File: src/rtl/ctrl_pkg.sv
// rtl/ctrl_pkg.sv - shared state codes, instruction field positions and output bundle
package ctrl_pkg;

    localparam logic [5:0] S_RST    = 6'd0;
    localparam logic [5:0] S_FETCH  = 6'd1;
    localparam logic [5:0] S_IFREQ  = 6'd2;
    localparam logic [5:0] S_IFWAIT = 6'd3;
    localparam logic [5:0] S_DECODE = 6'd4;
    localparam logic [5:0] S_DPI    = 6'd5;
    localparam logic [5:0] S_DPR    = 6'd7;
    localparam logic [5:0] S_BR     = 6'd8;
    localparam logic [5:0] S_BL     = 6'd10;
    localparam logic [5:0] S_UNDEF  = 6'd12;
    localparam logic [5:0] S_LSADDR = 6'd33;
    localparam logic [5:0] S_LSRD   = 6'd34;
    localparam logic [5:0] S_LSWR   = 6'd41;
    localparam logic [5:0] S_LSWB   = 6'd36;
    localparam logic [5:0] S_ABORT  = 6'd63;

    // ir[27:25] instruction classes
    localparam logic [2:0] CLS_DPR    = 3'b000;
    localparam logic [2:0] CLS_DPI    = 3'b001;
    localparam logic [2:0] CLS_LS_IMM = 3'b010;
    localparam logic [2:0] CLS_LS_REG = 3'b011;
    localparam logic [2:0] CLS_BRANCH = 3'b101;

    localparam int IR_CLS_HI = 27;
    localparam int IR_CLS_LO = 25;
    localparam int IR_P      = 24;
    localparam int IR_LINK   = 24;
    localparam int IR_U      = 23;
    localparam int IR_B      = 22;
    localparam int IR_WB     = 21;
    localparam int IR_L      = 20;

    typedef struct packed {
        logic ld_mar;
        logic ld_ir;
        logic ld_pc;
        logic ld_rf;
        logic mem_en;
        logic mem_rw;
        logic mem_byte;
        logic abort;
        logic undef;
    } ctrl_out_t;

endpackage

File: src/rtl/ctrl_wait_timer.sv
// rtl/ctrl_wait_timer.sv - memory wait counter with bus-timeout compare
module ctrl_wait_timer
    import ctrl_pkg::*;
#(
    parameter int WAIT_MAX = 15
) (
    input  logic       clk,
    input  logic       resetn,
    input  logic       active,
    input  logic       moc,
    output logic [7:0] count,
    output logic       expired
);

    localparam logic [7:0] LAST = 8'(WAIT_MAX - 1);

    // Every wait state is entered from a non-wait state, so clearing while idle covers entry.
    always_ff @(posedge clk) begin
        if (!resetn) begin
            count <= '0;
        end else if (!active || moc) begin
            count <= '0;
        end else begin
            count <= count + 8'd1;
        end
    end

    assign expired = active && !moc && (count == LAST);

endmodule

File: src/rtl/control_sequencer.sv
// rtl/control_sequencer.sv - Moore instruction-sequencing FSM with memory wait timeout
module control_sequencer
    import ctrl_pkg::*;
#(
    parameter int STATE_W  = 7,
    parameter int IR_W     = 32,
    parameter int WAIT_MAX = 15
) (
    input  logic               CLK,
    input  logic               CLR,
    input  logic [IR_W-1:0]    ir,
    input  logic               moc,
    input  logic               cond,
    output logic [STATE_W-1:0] state,
    output logic               ld_mar,
    output logic               ld_ir,
    output logic               ld_pc,
    output logic               ld_rf,
    output logic               mem_en,
    output logic               mem_rw,
    output logic               mem_byte,
    output logic               abort,
    output logic               undef
);

    localparam logic [STATE_W-1:0] ST_RST    = STATE_W'(S_RST);
    localparam logic [STATE_W-1:0] ST_FETCH  = STATE_W'(S_FETCH);
    localparam logic [STATE_W-1:0] ST_IFREQ  = STATE_W'(S_IFREQ);
    localparam logic [STATE_W-1:0] ST_IFWAIT = STATE_W'(S_IFWAIT);
    localparam logic [STATE_W-1:0] ST_DECODE = STATE_W'(S_DECODE);
    localparam logic [STATE_W-1:0] ST_DPI    = STATE_W'(S_DPI);
    localparam logic [STATE_W-1:0] ST_DPR    = STATE_W'(S_DPR);
    localparam logic [STATE_W-1:0] ST_BR     = STATE_W'(S_BR);
    localparam logic [STATE_W-1:0] ST_BL     = STATE_W'(S_BL);
    localparam logic [STATE_W-1:0] ST_UNDEF  = STATE_W'(S_UNDEF);
    localparam logic [STATE_W-1:0] ST_LSADDR = STATE_W'(S_LSADDR);
    localparam logic [STATE_W-1:0] ST_LSRD   = STATE_W'(S_LSRD);
    localparam logic [STATE_W-1:0] ST_LSWR   = STATE_W'(S_LSWR);
    localparam logic [STATE_W-1:0] ST_LSWB   = STATE_W'(S_LSWB);
    localparam logic [STATE_W-1:0] ST_ABORT  = STATE_W'(S_ABORT);

    logic [STATE_W-1:0] next_state;
    logic               in_wait;
    logic               expired;
    logic [7:0]         wait_count;
    logic [2:0]         cls;
    logic               writeback;
    ctrl_out_t          outs;
    logic               unused_bits;

    assign cls         = ir[IR_CLS_HI:IR_CLS_LO];
    // Post-indexed (P=0) always writes back; pre-indexed only when W is set.
    assign writeback   = !ir[IR_P] || ir[IR_WB];
    assign in_wait     = (state == ST_IFWAIT) || (state == ST_LSRD) || (state == ST_LSWR);
    assign unused_bits = ^{ir, wait_count};

    ctrl_wait_timer #(
        .WAIT_MAX(WAIT_MAX)
    ) u_wait_timer (
        .clk    (CLK),
        .resetn (CLR),
        .active (in_wait),
        .moc    (moc),
        .count  (wait_count),
        .expired(expired)
    );

    always_ff @(posedge CLK) begin
        if (!CLR) begin
            state <= ST_RST;
        end else begin
            state <= next_state;
        end
    end

    always_comb begin
        next_state = ST_RST;
        case (state)
            ST_RST:    next_state = ST_FETCH;
            ST_FETCH:  next_state = ST_IFREQ;
            ST_IFREQ:  next_state = ST_IFWAIT;
            ST_IFWAIT: begin
                if (moc)          next_state = ST_DECODE;
                else if (expired) next_state = ST_ABORT;
                else              next_state = ST_IFWAIT;
            end
            ST_DECODE: begin
                if (!cond) begin
                    next_state = ST_FETCH;
                end else begin
                    case (cls)
                        CLS_DPR:    next_state = ST_DPR;
                        CLS_DPI:    next_state = ST_DPI;
                        CLS_LS_IMM: next_state = ST_LSADDR;
                        CLS_LS_REG: next_state = ST_LSADDR;
                        CLS_BRANCH: next_state = ir[IR_LINK] ? ST_BL : ST_BR;
                        default:    next_state = ST_UNDEF;
                    endcase
                end
            end
            ST_DPI:    next_state = ST_FETCH;
            ST_DPR:    next_state = ST_FETCH;
            ST_UNDEF:  next_state = ST_FETCH;
            ST_BL:     next_state = ST_BR;
            ST_BR:     next_state = ST_FETCH;
            ST_LSADDR: next_state = ir[IR_L] ? ST_LSRD : ST_LSWR;
            ST_LSRD, ST_LSWR: begin
                if (moc)          next_state = writeback ? ST_LSWB : ST_FETCH;
                else if (expired) next_state = ST_ABORT;
                else              next_state = state;
            end
            ST_LSWB:   next_state = ST_FETCH;
            ST_ABORT:  next_state = ST_ABORT;
            default:   next_state = ST_RST;
        endcase
    end

    // ld_rf is held through the whole read so the final data beat is always captured.
    always_comb begin
        outs = '0;
        case (state)
            ST_FETCH: begin
                outs.ld_mar = 1'b1;
                outs.ld_pc  = 1'b1;
            end
            ST_IFWAIT: begin
                outs.mem_en = 1'b1;
                outs.mem_rw = 1'b1;
            end
            ST_DECODE: outs.ld_ir = 1'b1;
            ST_DPI:    outs.ld_rf = 1'b1;
            ST_DPR:    outs.ld_rf = 1'b1;
            ST_BL:     outs.ld_rf = 1'b1;
            ST_BR:     outs.ld_pc = 1'b1;
            ST_UNDEF:  outs.undef = 1'b1;
            ST_LSADDR: outs.ld_mar = 1'b1;
            ST_LSRD: begin
                outs.mem_en   = 1'b1;
                outs.mem_rw   = ir[IR_L];
                outs.mem_byte = ir[IR_B];
                outs.ld_rf    = 1'b1;
            end
            ST_LSWR: begin
                outs.mem_en   = 1'b1;
                outs.mem_rw   = ir[IR_L];
                outs.mem_byte = ir[IR_B];
            end
            ST_LSWB:   outs.ld_rf = 1'b1;
            ST_ABORT:  outs.abort = 1'b1;
            default:   outs = '0;
        endcase
    end

    assign ld_mar   = outs.ld_mar;
    assign ld_ir    = outs.ld_ir;
    assign ld_pc    = outs.ld_pc;
    assign ld_rf    = outs.ld_rf;
    assign mem_en   = outs.mem_en;
    assign mem_rw   = outs.mem_rw;
    assign mem_byte = outs.mem_byte;
    assign abort    = outs.abort;
    assign undef    = outs.undef;

endmodule
File: config.mk
export PLATFORM = ihp-sg13g2
export DESIGN_NAME = control_sequencer
export DESIGN_NICKNAME = d
export VERILOG_FILES = /design/src/rtl/ctrl_pkg.sv /design/src/rtl/ctrl_wait_timer.sv /design/src/rtl/control_sequencer.sv
export SDC_FILE = /design/constraint.sdc
export NUM_CORES = 1
export LEC_CHECK = 0
export BUFFER_PORTS_ARGS = -buffer_cell sg13g2_buf_2
export CAP_MARGIN = 20
export CORE_AREA = 18 18 81 84
export CTS_CLUSTER_SIZE = 4
export DETAILED_ROUTE_END_ITERATION = 12
export DIE_AREA = 0 0 99 102
export PLACE_DENSITY = 0.86
export SLEW_MARGIN = 25
export SYNTH_ARGS = -nofsm -noshare
export SYNTH_HDL_FRONTEND = slang
export SYNTH_SLANG_ARGS = --single-unit
File: constraint.sdc
create_clock -name CLK -period 2.4 [get_ports CLK]
set_input_delay 0.12 -clock CLK [delete_from_list [all_inputs] [get_ports CLK]]
set_output_delay 0.12 -clock CLK [all_outputs]
set_load 0.01 [all_outputs]
**After elaboration in Yosys (flattened, before gate mapping)**

Index checks and enable logic that the tools add are counted.

- Flip-flop bits (word level): 15
- Output and inout port bits: 16
- Logic and storage cells: 60
- Input bits: 36

- Reduce and logical (&&, ||, !) cells: 18
- Add/subtract/negate cells: 1
- Bitwise operators: 1
- Equal/unequal tests: 20
- Muxes and demuxes: 18

Operator list:

| cell | count |
|---|---|
| 7-bit one-hot mux with 9 select lines | 1 |
| 7-bit by 6-bit == test with 1-bit output, second input constant | 5 |
| 6-bit two-way mux | 4 |
| 6-bit one-hot mux with 4 select lines | 1 |
| 7-bit by 3-bit == test with 1-bit output, second input constant | 3 |
| 7-bit by 4-bit == test with 1-bit output, second input constant | 3 |
| 7-bit by 2-bit == test with 1-bit output, second input constant | 2 |
| 7-bit two-way mux | 2 |
| 2-bit OR reduction | 5 |
| 8-bit by 1-bit adder with 8-bit output, second input constant | 1 |
| 8-bit by 4-bit == test with 1-bit output, second input constant | 1 |
| 7-bit by 1-bit == test with 1-bit output, second input constant | 1 |
| 7-bit zero test | 1 |
| 1-bit two-way mux | 7 |
| 3-bit by 2-bit == test with 1-bit output, second input constant | 2 |
| 6-bit OR reduction | 1 |
| 5-bit OR reduction | 1 |
| 1-bit logical OR | 4 |
| 4-bit two-way mux | 1 |
| 2-bit one-hot mux with 2 select lines | 1 |
| 3-bit by 1-bit == test with 1-bit output, second input constant | 1 |
| 3-bit == test, second input constant | 1 |
| 1-bit zero test | 3 |
| 3-bit zero test | 1 |
| 4 further kinds | 5 |

**Longest topological paths before layout**

Gate-level depths: netlist of the first run.

- Depth after elaboration: 8
- Mapped depth: 8
- Gate-level depth less buffers: 6

**Modules after synthesis**

A second synthesis of the first run with hierarchy kept.

- Cells, all modules: 145
- Area, all modules: 2024.8 um^2

By module, submodules not included:

| module | cells each | seq. area each (um^2) | instances | area an instance (um^2) |
|---|---|---|---|---|
| control_sequencer | 105 | 293.9 | 1 | 1308.1 |
| ctrl_wait_timer | 40 | 391.9 | 1 | 716.7 |

**Worst setup path after synthesis of the first run**

OpenSTA, ideal clock, no wires.

- Kind: reg2reg
- From: reg state[1]
- To: reg state[1]
- Required time: 2.275 ns
- Arrival time: 0.937 ns
- Clock period less this slack: 1.061 ns
- Buffers on the path: 2
- Slack: 1.339 ns
- Setup time: 0.125 ns
- Cell stages (with the launch flop): 9
- Cell sequence: dfrbpq_1 -> buf_8 -> nand2b_1 -> o21ai_1 -> a22oi_1 -> nor2b_2 -> nand3_1 -> buf_1 -> a21oi_1

- Word-level cells in the longest chain between the ends: 6
- Elaborated cells on any way between the ends: 23
- Those cells by class: 15 x eq/ne; 1 x mux; 7 x reduce/logical

Ends and longest elaborated chain:

| item | RTL line | RTL |
|---|---|---|
| from (decl) | control_sequencer.sv:14 | `output logic [STATE_W-1:0] state,` |
| from (signal assigned) | control_sequencer.sv:72 | `state <= next_state;` |
| parallel branches: the longest is 6 deep, another holds 7-bit one-hot mux with 9 select lines | n/a |  |

Several ways; the timed one is not identified.
A chain may end at the register's enable or synchronous reset.

**Worst setup path after layout of the first run**

- From: reg state[1]
- To: out ld_rf

- Word-level cells in the longest chain between the ends: 3
- Elaborated cells on any way between the ends: 7
- Those cells by class: 5 x eq/ne; 1 x mux; 1 x reduce/logical

Ends and longest elaborated chain:

| item | RTL line | RTL |
|---|---|---|
| 7-bit by 6-bit == test with 1-bit output, or another cell as far along | control_sequencer.sv:121 | `case (state)` |
| 5-bit OR reduction (no line) * | n/a |  |
| 1-bit two-way mux * | control_sequencer.sv:121 |  |
| to (decl) | control_sequencer.sv:18 | `output logic ld_rf,` |

Mark *: on every way between the ends. The rest lies on a longest branch, timed or not.

==> results.py, run 1 <==
metrics = {
    "outcome": {
        "outcome": "complete, no violations",
    },
    "global_route": {
        "grt_usage": 0.0529,
        "grt_pass1_vias": 1023,
        "grt_overflow_total": 0,
        "grt_max_degree": 9,
        "grt_antenna_before_repair": 0,
        "grt_pass1_wl_mm": 6.24,
    },
    "yosys": {
        "synthFlopType": "dfrbpq_1",
        "syn_avg_cell_area_um2": 14.3,
        "synth_comb_area_leader": "simple AND/OR/NAND/NOR gates",
        "synthSimpleGateAreaFrac": 0.350,
        "yosysSeqAreaShare": 0.360,
        "synth_cell_types": 32,
        "netlist_area_um2": 1910,
        "synth_compound_area_frac": 0.129,
        "netlist_instances": 133,
        "ys_seq_elements": 14,
        "muxShareOfSynthArea": 0.0190,
        "synthXorXnorAreaFrac": 0.0610,
        "yosysWarningCount": 1,
    },
    "timing": {
        "fin_crit_sh": 0.636,
        "finClkSkew_ns": 0.00647,
        "relSlewSlack": 0.898,
        "tns_ns": 0,
        "hold_violations": 0,
        "drv_fanout": 0,
        "max_freq_mhz": 655,
        "grt_setup_unrepaired": "no",
        "drv_slew": 0,
        "setup_violations": 0,
        "timing.final.crit_period_ns": 1.53,
        "tightest_slew_ns": 0.255,
        "setup_slack_ns": 0.874,
    },
    "worst_setup_path": {
        "cp_top_family": "simple AND/OR/NAND/NOR gates",
        "arrival_ns": 1.41,
        "critPathRequiredTime_ns": 2.28,
        "end_kind": "output pin",
        "critPathSlowestCell": "dfrbpq_1",
        "reg2reg_from": "state[3]",
        "worstSetupPathType": "flip-flop to output pin",
        "cp_max_fo": 7,
        "path_buf_inv": 2,
        "cpMostUsedCell": "nor2b_1",
        "worst_path_largest_cell_delay_ns": 0.28,
        "cp_cell_sequence": "buf_1 -> nor2b_1 -> nor2b_1 -> a22oi_1 -> or2_1 -> o21ai_1 -> nor2b_1 -> buf_2",
        "critPathLaunch": "state[1]",
        "critPathLaunchType": "flip-flop",
    },
    "pwr": {
        "irDropWorstVdd_uv": 1720,
        "total_leakage_power_nw": 119,
        "powerDensity_nw_per_um2": 228,
        "total_power_w": 0.000502,
    },
    "finish": {
        "finish.utilization": 0.549,
        "diodes": 0,
        "area_growth_pct": 15.6,
        "seq_area_um2": 686,
        "layout.nets": 213,
        "multi_input_area_um2": 1060,
        "layout-drive-gt1-share": 0.194,
        "stdcell_area_um2": 2200,
        "num-fill-cells": 245,
    },
    "placement": {
        "hpwl_mm": 3.09,
        "finalWeightedCongestion": 0.489,
        "pre_cts_slack_ns": 0.960,
        "place.port_buffers": 25,
        "dpl-instance-area_um2": 2180,
    },
    "hold_path": {
        "hold_class": "primary input to flip-flop",
        "hp-start": "CLR",
    },
    "clock_network": {
        "post-cts-setup-buffers": 0,
        "cts_root_buf": "buf_2",
        "clock_latency_ns": 0.17,
        "cts_hold_buf": 0,
        "cts_buffer_depth": 2,
        "cts.sinks": 14,
        "cts_resized": 0,
        "ctsHtreeMaxLevel": 1,
        "numCtsBuffers": 3,
        "cts_tree": "done",
        "cts.clk_slew.worst_paths_ns": 0.07,
    },
    "route": {
        "drtIter0Drc": 77,
        "wl_metal2_mm": 2.10,
        "drc_errors": 0,
        "wl_per_cell_um": 21.0,
        "antenna_left": 0,
        "drtPass1Iterations": 4,
        "wl_metal3_mm": 1.39,
        "vias": 1023,
        "wl_metal4_um": 188,
        "vias_per_cell": 5.85,
        "routed_wl_mm": 3.68,
    },
    "floorplan": {
        "io_pins": 52,
        "core_um2": 4010,
        "die_y_um": 102,
        "taps": 0,
        "start_util": 0.475,
        "fp.dieW_um": 99,
        "rows": 17,
        "die_area_um2": 10100,
    },
    "run": {
        "maxCapViolCount": 0,
    },
}
[layout make-up]
| type | instances | area share |
|---|---|---|
| Tie cell | 15 | 0.0494 |
| Sequential cell | 14 | 0.311 |
| Clock buffer | 3 | 0.0124 |
| Inverter | 6 | 0.0148 |
| Multi-Input combinational cell | 104 | 0.483 |
| Timing Repair Buffer | 33 | 0.129 |
[routing by layer]
layer	up-vias	share of wire	track usage
Metal1	541	-	-
Metal2	444	0.57	0.149
Metal3	38	0.38	0.0680
Metal4	0	0.051	0.00329
Metal5	-	0	0
[per-stage QoR]
| step | std cells | hold WS (ns) |
|---|---|---|
| 2_1_floorplan | 146 | 0.202 |
| 3_3_place_gp | 172 | 0.303 |
| 3_5_place_dp | 172 | 0.307 |
| 4_1_cts | 175 | 0.123 |
| 5_1_grt | 175 | 0.132 |
| 6_report | 175 | 0.131 |
[cell families after synthesis]
logic type | after synthesis
flops | 14
mux | 2
compound gates | 24
simple gates | 70
other cells | 2
xor+xnor | 8
buf+inv | 13
[layout by cell type (no fill, tap or decap), types with 4 or more instances in the layout]
master,instances
nand2b_1,4
nor2b_1,11
nor2_1,19
inv_1,6
a21oi_1,7
nand3_1,5
dfrbpq_1,14
buf_1,8
buf_2,28
nand2_1,8
tiehi,14
o21ai_1,9
xor2_1,5
nand3b_1,4
a22oi_1,4
[worst paths after layout]
check                                              to  cells past startpoint  slack, ns
worst min-delay path                         state[4]                      3       0.13
worst max register to register               state[0]                      7       0.92
worst max-delay path                            ld_rf                      8       0.87
worst min register to register  u_wait_timer.count[0]                      1       0.33
[synthesized netlist by cell type, types with 3 or more instances]
cell      instances  area (um2)
xnor2_1           3        43.5
buf_8             3        70.8
a21oi_1           7        63.5
nor4_2            3        65.3
xor2_1            5        72.6
nand4_1           3        32.7
o21ai_1           9        81.6
nand2b_1          4        36.3
a22oi_1           4        43.4
nand2_1           8        58.1
nor2_1           19         138
nand3b_1          4        50.8
nand3_1           5        45.4
nor2b_1          11        99.8
or2_1             3        27.2
a221oi_1          3        43.5
dfrbpq_1         14         686
inv_1             6        32.7
[state kept, by name (all words and copies together), names as in the netlist]
name                flops
u_wait_timer.count      8
state                   6
[where the power goes]
group          internal (W)   total, W  switching [W]
combinational     0.0000462   0.000102      0.0000562
clock             0.0000252  0.0000692      0.0000439
sequential         0.000322   0.000330     0.00000811
[worst register-to-register path, stage by stage, from the launching register on]
cell	delay, ns
dfrbpq_1	0.27
buf_1	0.19
nor2b_2	0.14
a22oi_1	0.07
nand3b_1	0.26
or2_1	0.22
o21ai_1	0.15
a21oi_1	0.06
Power figures use the tool's default switching activity.
==> inputs of run 2 (changes only) <==
CORE_AREA = default   (was 18 18 81 84)
CORE_UTILIZATION = 44   (was default)
DIE_AREA = default   (was 0 0 99 102)
PLACE_DENSITY = 0.82   (was 0.86)
clock period = 1.2 ns   (was 2.4 ns; I/O delays follow)
==> run 2 against run 1 <==
  * Sequential power increased by 100%
  * Clock-buffer cell count unchanged
  * Total power increased by 120%
  * Global-route usage decreased by 0.22 points
  * Utilization increased by 3.2 points
  * Final cell count increased by 13%
  * Die area increased by 0.62%
  * Register-to-register slack got worse by 0.87 ns
  * Via count increased by 4.7%
  * Critical endpoint is now u_wait_timer.count[5]
  * Largest cell class unchanged
  * Largest power group unchanged
==> results.py, run 2 (synthesized netlist as in run 1, its figures left out) <==
metrics = {
    "finish": {
        "seq_area_um2": 695,
        "area_growth_pct": 28.1,
        "layout_common_cells": "buf_2 (34), buf_1 (20), nor2_1 (18)",
        "largest_register_ffs": 8,
        "reg_top3": "u_wait_timer.count (8), state (6)",
        "multi_input_area_um2": 1070,
        "instances_no_fill": 197,
        "layout-drive-gt1-share": 0.264,
        "num-fill-cells": 245,
        "finish.utilization": 0.582,
        "diodes": 0,
        "layout_commonest_cell": "buf_2",
        "regMostFlops": "u_wait_timer.count",
        "layout.nets": 235,
    },
    "route": {
        "wl_metal3_mm": 1.46,
        "wl_metal2_mm": 2.39,
        "routed_wl_mm": 3.92,
        "wl_per_cell_um": 19.9,
        "wl_metal4_um": 68,
        "drc_errors": 0,
        "vias_per_cell": 5.44,
        "antenna_left": 0,
        "vias": 1071,
        "drtPass1Iterations": 4,
        "highest_layer": "Metal4",
        "drtIter0Drc": 102,
    },
    "pwr": {
        "clockPowerShare": 0.129,
        "powerDensity_nw_per_um2": 445,
        "power_switching_w": 0.000239,
        "power.internal_w": 0.000846,
        "seqPwrFrac": 0.611,
        "irDropWorstVdd_uv": 1580,
        "p_comb_frac": 0.261,
        "total_leakage_power_nw": 121,
        "swShare": 0.220,
    },
    "timing": {
        "drv_slew": 0,
        "fin_crit_sh": 0.955,
        "grt_setup_unrepaired": "yes",
        "hold_violations": 0,
        "relSlewSlack": 0.898,
        "finClkSkew_ns": 0.000808,
        "timing.final.crit_period_ns": 1.15,
        "drv_fanout": 0,
        "setup_violations": 0,
        "max_freq_mhz": 872,
        "setup_slack_ns": 0.0538,
        "tightest_slew_ns": 0.255,
    },
    "global_route": {
        "grt_max_degree": 9,
        "grt_antenna_before_repair": 0,
        "grt_pass1_vias": 992,
        "grt_usage": 0.0507,
        "grt_overflow_total": 0,
        "grt_pass1_wl_mm": 6.05,
    },
    "placement": {
        "hpwl_mm": 2.98,
        "finalWeightedCongestion": 0.500,
        "placed_cells": 179,
        "pre_cts_slack_ns": -0.0117,
        "place.port_buffers": 25,
    },
    "floorplan": {
        "rows": 17,
        "start_util": 0.454,
        "die_y_um": 101,
        "die_area_um2": 10200,
        "core_um2": 4190,
        "fp.dieW_um": 101,
        "io_pins": 52,
        "taps": 0,
    },
    "clock_network": {
        "cts_buffer_depth": 2,
        "cts.clk_slew.worst_paths_ns": 0.08,
        "cts_hold_buf": 0,
        "cts_tree": "done",
        "cts.sinks": 14,
        "numCtsBuffers": 3,
        "cts_root_buf": "buf_2",
        "ctsHtreeMaxLevel": 1,
        "clock_latency_ns": 0.17,
    },
    "worst_setup_path": {
        "critPathRequiredTime_ns": 1.25,
        "critPathLaunchType": "flip-flop",
        "end_kind": "flip-flop",
        "arrival_ns": 1.19,
        "worstSetupPathType": "flip-flop to flip-flop",
        "cp_max_fo": 8,
    },
    "hold_path": {
        "hold_class": "primary input to flip-flop",
    },
    "outcome": {
        "outcome": "complete, no violations",
    },
    "run": {
        "maxCapViolCount": 0,
    },
}
run 2: worst paths after layout:
kind                         start               endpoint  slack [ns]  cells past startpoint
min reg2reg  u_wait_timer.count[0]  u_wait_timer.count[0]        0.33                      1
max                       state[5]  u_wait_timer.count[5]        0.05                      8
min                            CLR               state[4]        0.07                      3
max reg2reg               state[5]  u_wait_timer.count[5]        0.05                      8
run 2: worst max-delay path, stage by stage (launching register included):
cell,delay (ns)
dfrbpq_2,0.23
buf_2,0.10
nand3b_1,0.10
o21ai_1,0.06
a22oi_1,0.11
nor2b_2,0.09
nand3_1,0.12
buf_4,0.12
nor2_1,0.08
run 2: per-stage QoR:
step	hold WS [ns]	total power [W]	instance area [um2]	setup TNS (ns)
final	0.0689	0.00108	2440	0
after global routing	0.0697	0.00113	2440	-0.110
after CTS	0.0626	0.00103	2300	0
after detailed placement	0.253	0.000887	2250	-0.0117
after global placement	0.245	0.000880	2250	0
after floorplan	0.142	0.000828	2000	0
run 2: area by class of cell:
type,count,share of cell area
Clock buffer,3,0.0112
Inverter,6,0.0134
Multi-Input combinational cell,104,0.440
Sequential cell,14,0.285
Tie cell,15,0.0446
Timing Repair Buffer,55,0.206
run 2: timing repair:
action	4_1_cts	5_1_grt
setup buffers	0	15
pin swaps	0	1
gates resized for setup	5	10
setup endpoints to repair	11	17
run 2: power groups by stage:
stage,logic (W),clock network (W),registers (W)
2_1_floorplan,0.000156,0,0.000672
3_3_place_gp,0.000205,0,0.000675
3_5_place_dp,0.000210,0,0.000676
4_1_cts,0.000221,0.000144,0.000666
5_1_grt,0.000308,0.000161,0.000661
6_report,0.000283,0.000140,0.000662
run 2: routing by layer:
metal	global-route usage	vias to the layer above
Metal4	0	0
Metal3	0.0694	20
Metal5	0	-
Metal2	0.144	475
Metal1	-	576
==> inputs of run 3 (changes only) <==
REMOVE_ABC_BUFFERS = 1   (was default)
==> run 3 against run 2 <==
  * Non-clock buffer count increased by 5
  * Register-to-register slack got worse by 0.02 ns
  * Sequential cell count stayed put
  * Critical path type is now flip-flop to output pin
  * Highest routed layer unchanged
==> results.py, run 3 (synthesized netlist as in run 1, its figures left out) <==
metrics = {
    "floorplan": {
        "fp.dieW_um": 101,
        "taps": 0,
        "start_util": 0.454,
        "die_y_um": 101,
        "rows": 17,
        "core_um2": 4190,
        "io_pins": 52,
        "die_area_um2": 10200,
    },
    "route": {
        "routed_wl_mm": 3.99,
        "drtPass1Iterations": 4,
        "vias": 1096,
        "vias_per_cell": 5.43,
        "antenna_left": 0,
        "drtIter0Drc": 82,
        "drc_errors": 0,
        "wl_per_cell_um": 19.8,
    },
    "timing": {
        "drv_slew": 0,
        "finClkSkew_ns": 0.00100,
        "tns_ns": 0,
        "relSlewSlack": 0.899,
        "max_freq_mhz": 844,
        "timing.final.crit_period_ns": 1.19,
        "drv_fanout": 0,
        "grt_setup_unrepaired": "yes",
        "hold_violations": 0,
        "fin_crit_sh": 0.988,
        "tightest_slew_ns": 0.253,
        "setup_violations": 0,
    },
    "pwr": {
        "clockPowerShare": 0.126,
        "seqPwrFrac": 0.620,
        "p_comb_frac": 0.255,
        "irDropWorstVdd_uv": 3740,
        "power_switching_w": 0.000233,
        "swShare": 0.218,
        "total_leakage_power_nw": 118,
        "power.internal_w": 0.000837,
        "powerDensity_nw_per_um2": 436,
    },
    "finish": {
        "seq_area_um2": 695,
        "layout_common_cells": "buf_2 (33), buf_1 (28), nor2_1 (18)",
        "num-fill-cells": 246,
        "reg_top3": "u_wait_timer.count (8), state (6)",
        "finish.utilization": 0.584,
        "regMostFlops": "u_wait_timer.count",
        "area_growth_pct": 28.7,
        "layout_commonest_cell": "buf_2",
        "diodes": 0,
        "layout.nets": 240,
        "multi_input_area_um2": 1070,
        "largest_register_ffs": 8,
        "layout-drive-gt1-share": 0.243,
    },
    "worst_setup_path": {
        "end_kind": "output pin",
        "cpMostUsedCell": "buf_2",
        "cp_max_fo": 5,
        "cp_cell_sequence": "buf_1 -> nor2b_2 -> a22oi_1 -> nand3b_1 -> buf_2 -> o21ai_1 -> buf_2",
        "path_buf_inv": 3,
        "critPathSlowestCell": "dfrbpq_2",
        "worst_path_largest_cell_delay_ns": 0.23,
        "critPathRequiredTime_ns": 1.14,
        "critPathLaunchType": "flip-flop",
        "worstSetupPathType": "flip-flop to output pin",
        "arrival_ns": 1.13,
        "cp_top_family": "buffers and inverters",
    },
    "global_route": {
        "grt_overflow_total": 0,
        "grt_antenna_before_repair": 0,
        "grt_pass1_vias": 1055,
        "grt_usage": 0.0505,
        "grt_max_degree": 9,
        "grt_pass1_wl_mm": 5.99,
    },
    "clock_network": {
        "cts.sinks": 14,
        "cts_buffer_depth": 2,
        "numCtsBuffers": 3,
        "cts_tree": "done",
        "clock_latency_ns": 0.17,
        "cts_hold_buf": 0,
        "ctsHtreeMaxLevel": 1,
        "cts.clk_slew.worst_paths_ns": 0.07,
        "cts_root_buf": "buf_2",
    },
    "run": {
        "maxCapViolCount": 0,
    },
    "hold_path": {
        "hold_class": "primary input to flip-flop",
    },
    "outcome": {
        "outcome": "complete, no violations",
    },
    "placement": {
        "finalWeightedCongestion": 0.540,
        "place.port_buffers": 25,
        "hpwl_mm": 3.07,
    },
}
## run 3: changes by cell type in the layout (fill, tap and decap cells not counted)
cell,delta
buf_1,+8
buf_8,-1
buf_2,-1
buf_4,-1
## run 3: final cells by class
cell class                 count  area share
sequential                    14       0.283
timing repair buffer          60       0.209
clock buffer                   3      0.0111
multi-input combinational    104       0.438
inverter                       6      0.0133
tie                           15      0.0444
## run 3: worst paths after layout
path | cells after the start | slack [ns] | start | endpoint
worst max register to register | 8 | 0.03 | state[1] | state[3]
worst min register to register | 1 | 0.32 | u_wait_timer.count[0] | u_wait_timer.count[0]
worst min-delay path | 3 | 0.07 | CLR | state[4]
worst max-delay path | 7 | 0.01 | state[1] | mem_rw
## run 3: timing repair
item	in CTS	in global routing
setup buffers	0	18
gates resized for setup	7	6
pin swaps	0	4
setup endpoints to repair	9	13
## run 3: metrics by stage
step	hold WS, ns	setup slack (ns)	cell area [um2]	total power [W]	instances
floorplan	0.142	0.00441	1890	0.000798	139
global placement	0.245	0.0648	2240	0.000884	181
detailed placement	0.243	0.00734	2240	0.000890	181
CTS	0.0562	0.00000344	2290	0.00103	184
global route	0.0674	-0.0649	2450	0.00112	202
finish	0.0652	0.0147	2450	0.00107	202
## run 3: metal layers
metal	vias up	wire length, um	global-route usage	share of wire
Metal5	-	0	0	0
Metal4	0	60	0	0.015
Metal3	21	1610	0.0781	0.40
Metal2	482	2320	0.131	0.58
Metal1	593	-	-	-
## run 3: worst min-delay path, stage by stage
cell and delay [ns]:
buf_2 0.08, nand2_1 0.04, nor2_1 0.03
## run 3: power groups by stage
stage	Clock, W	Sequential (W)	Combinational (W)
2_1_floorplan	0	0.000685	0.000113
3_3_place_gp	0	0.000677	0.000208
3_5_place_dp	0	0.000677	0.000213
4_1_cts	0.000142	0.000667	0.000219
5_1_grt	0.000156	0.000662	0.000300
6_report	0.000134	0.000663	0.000272
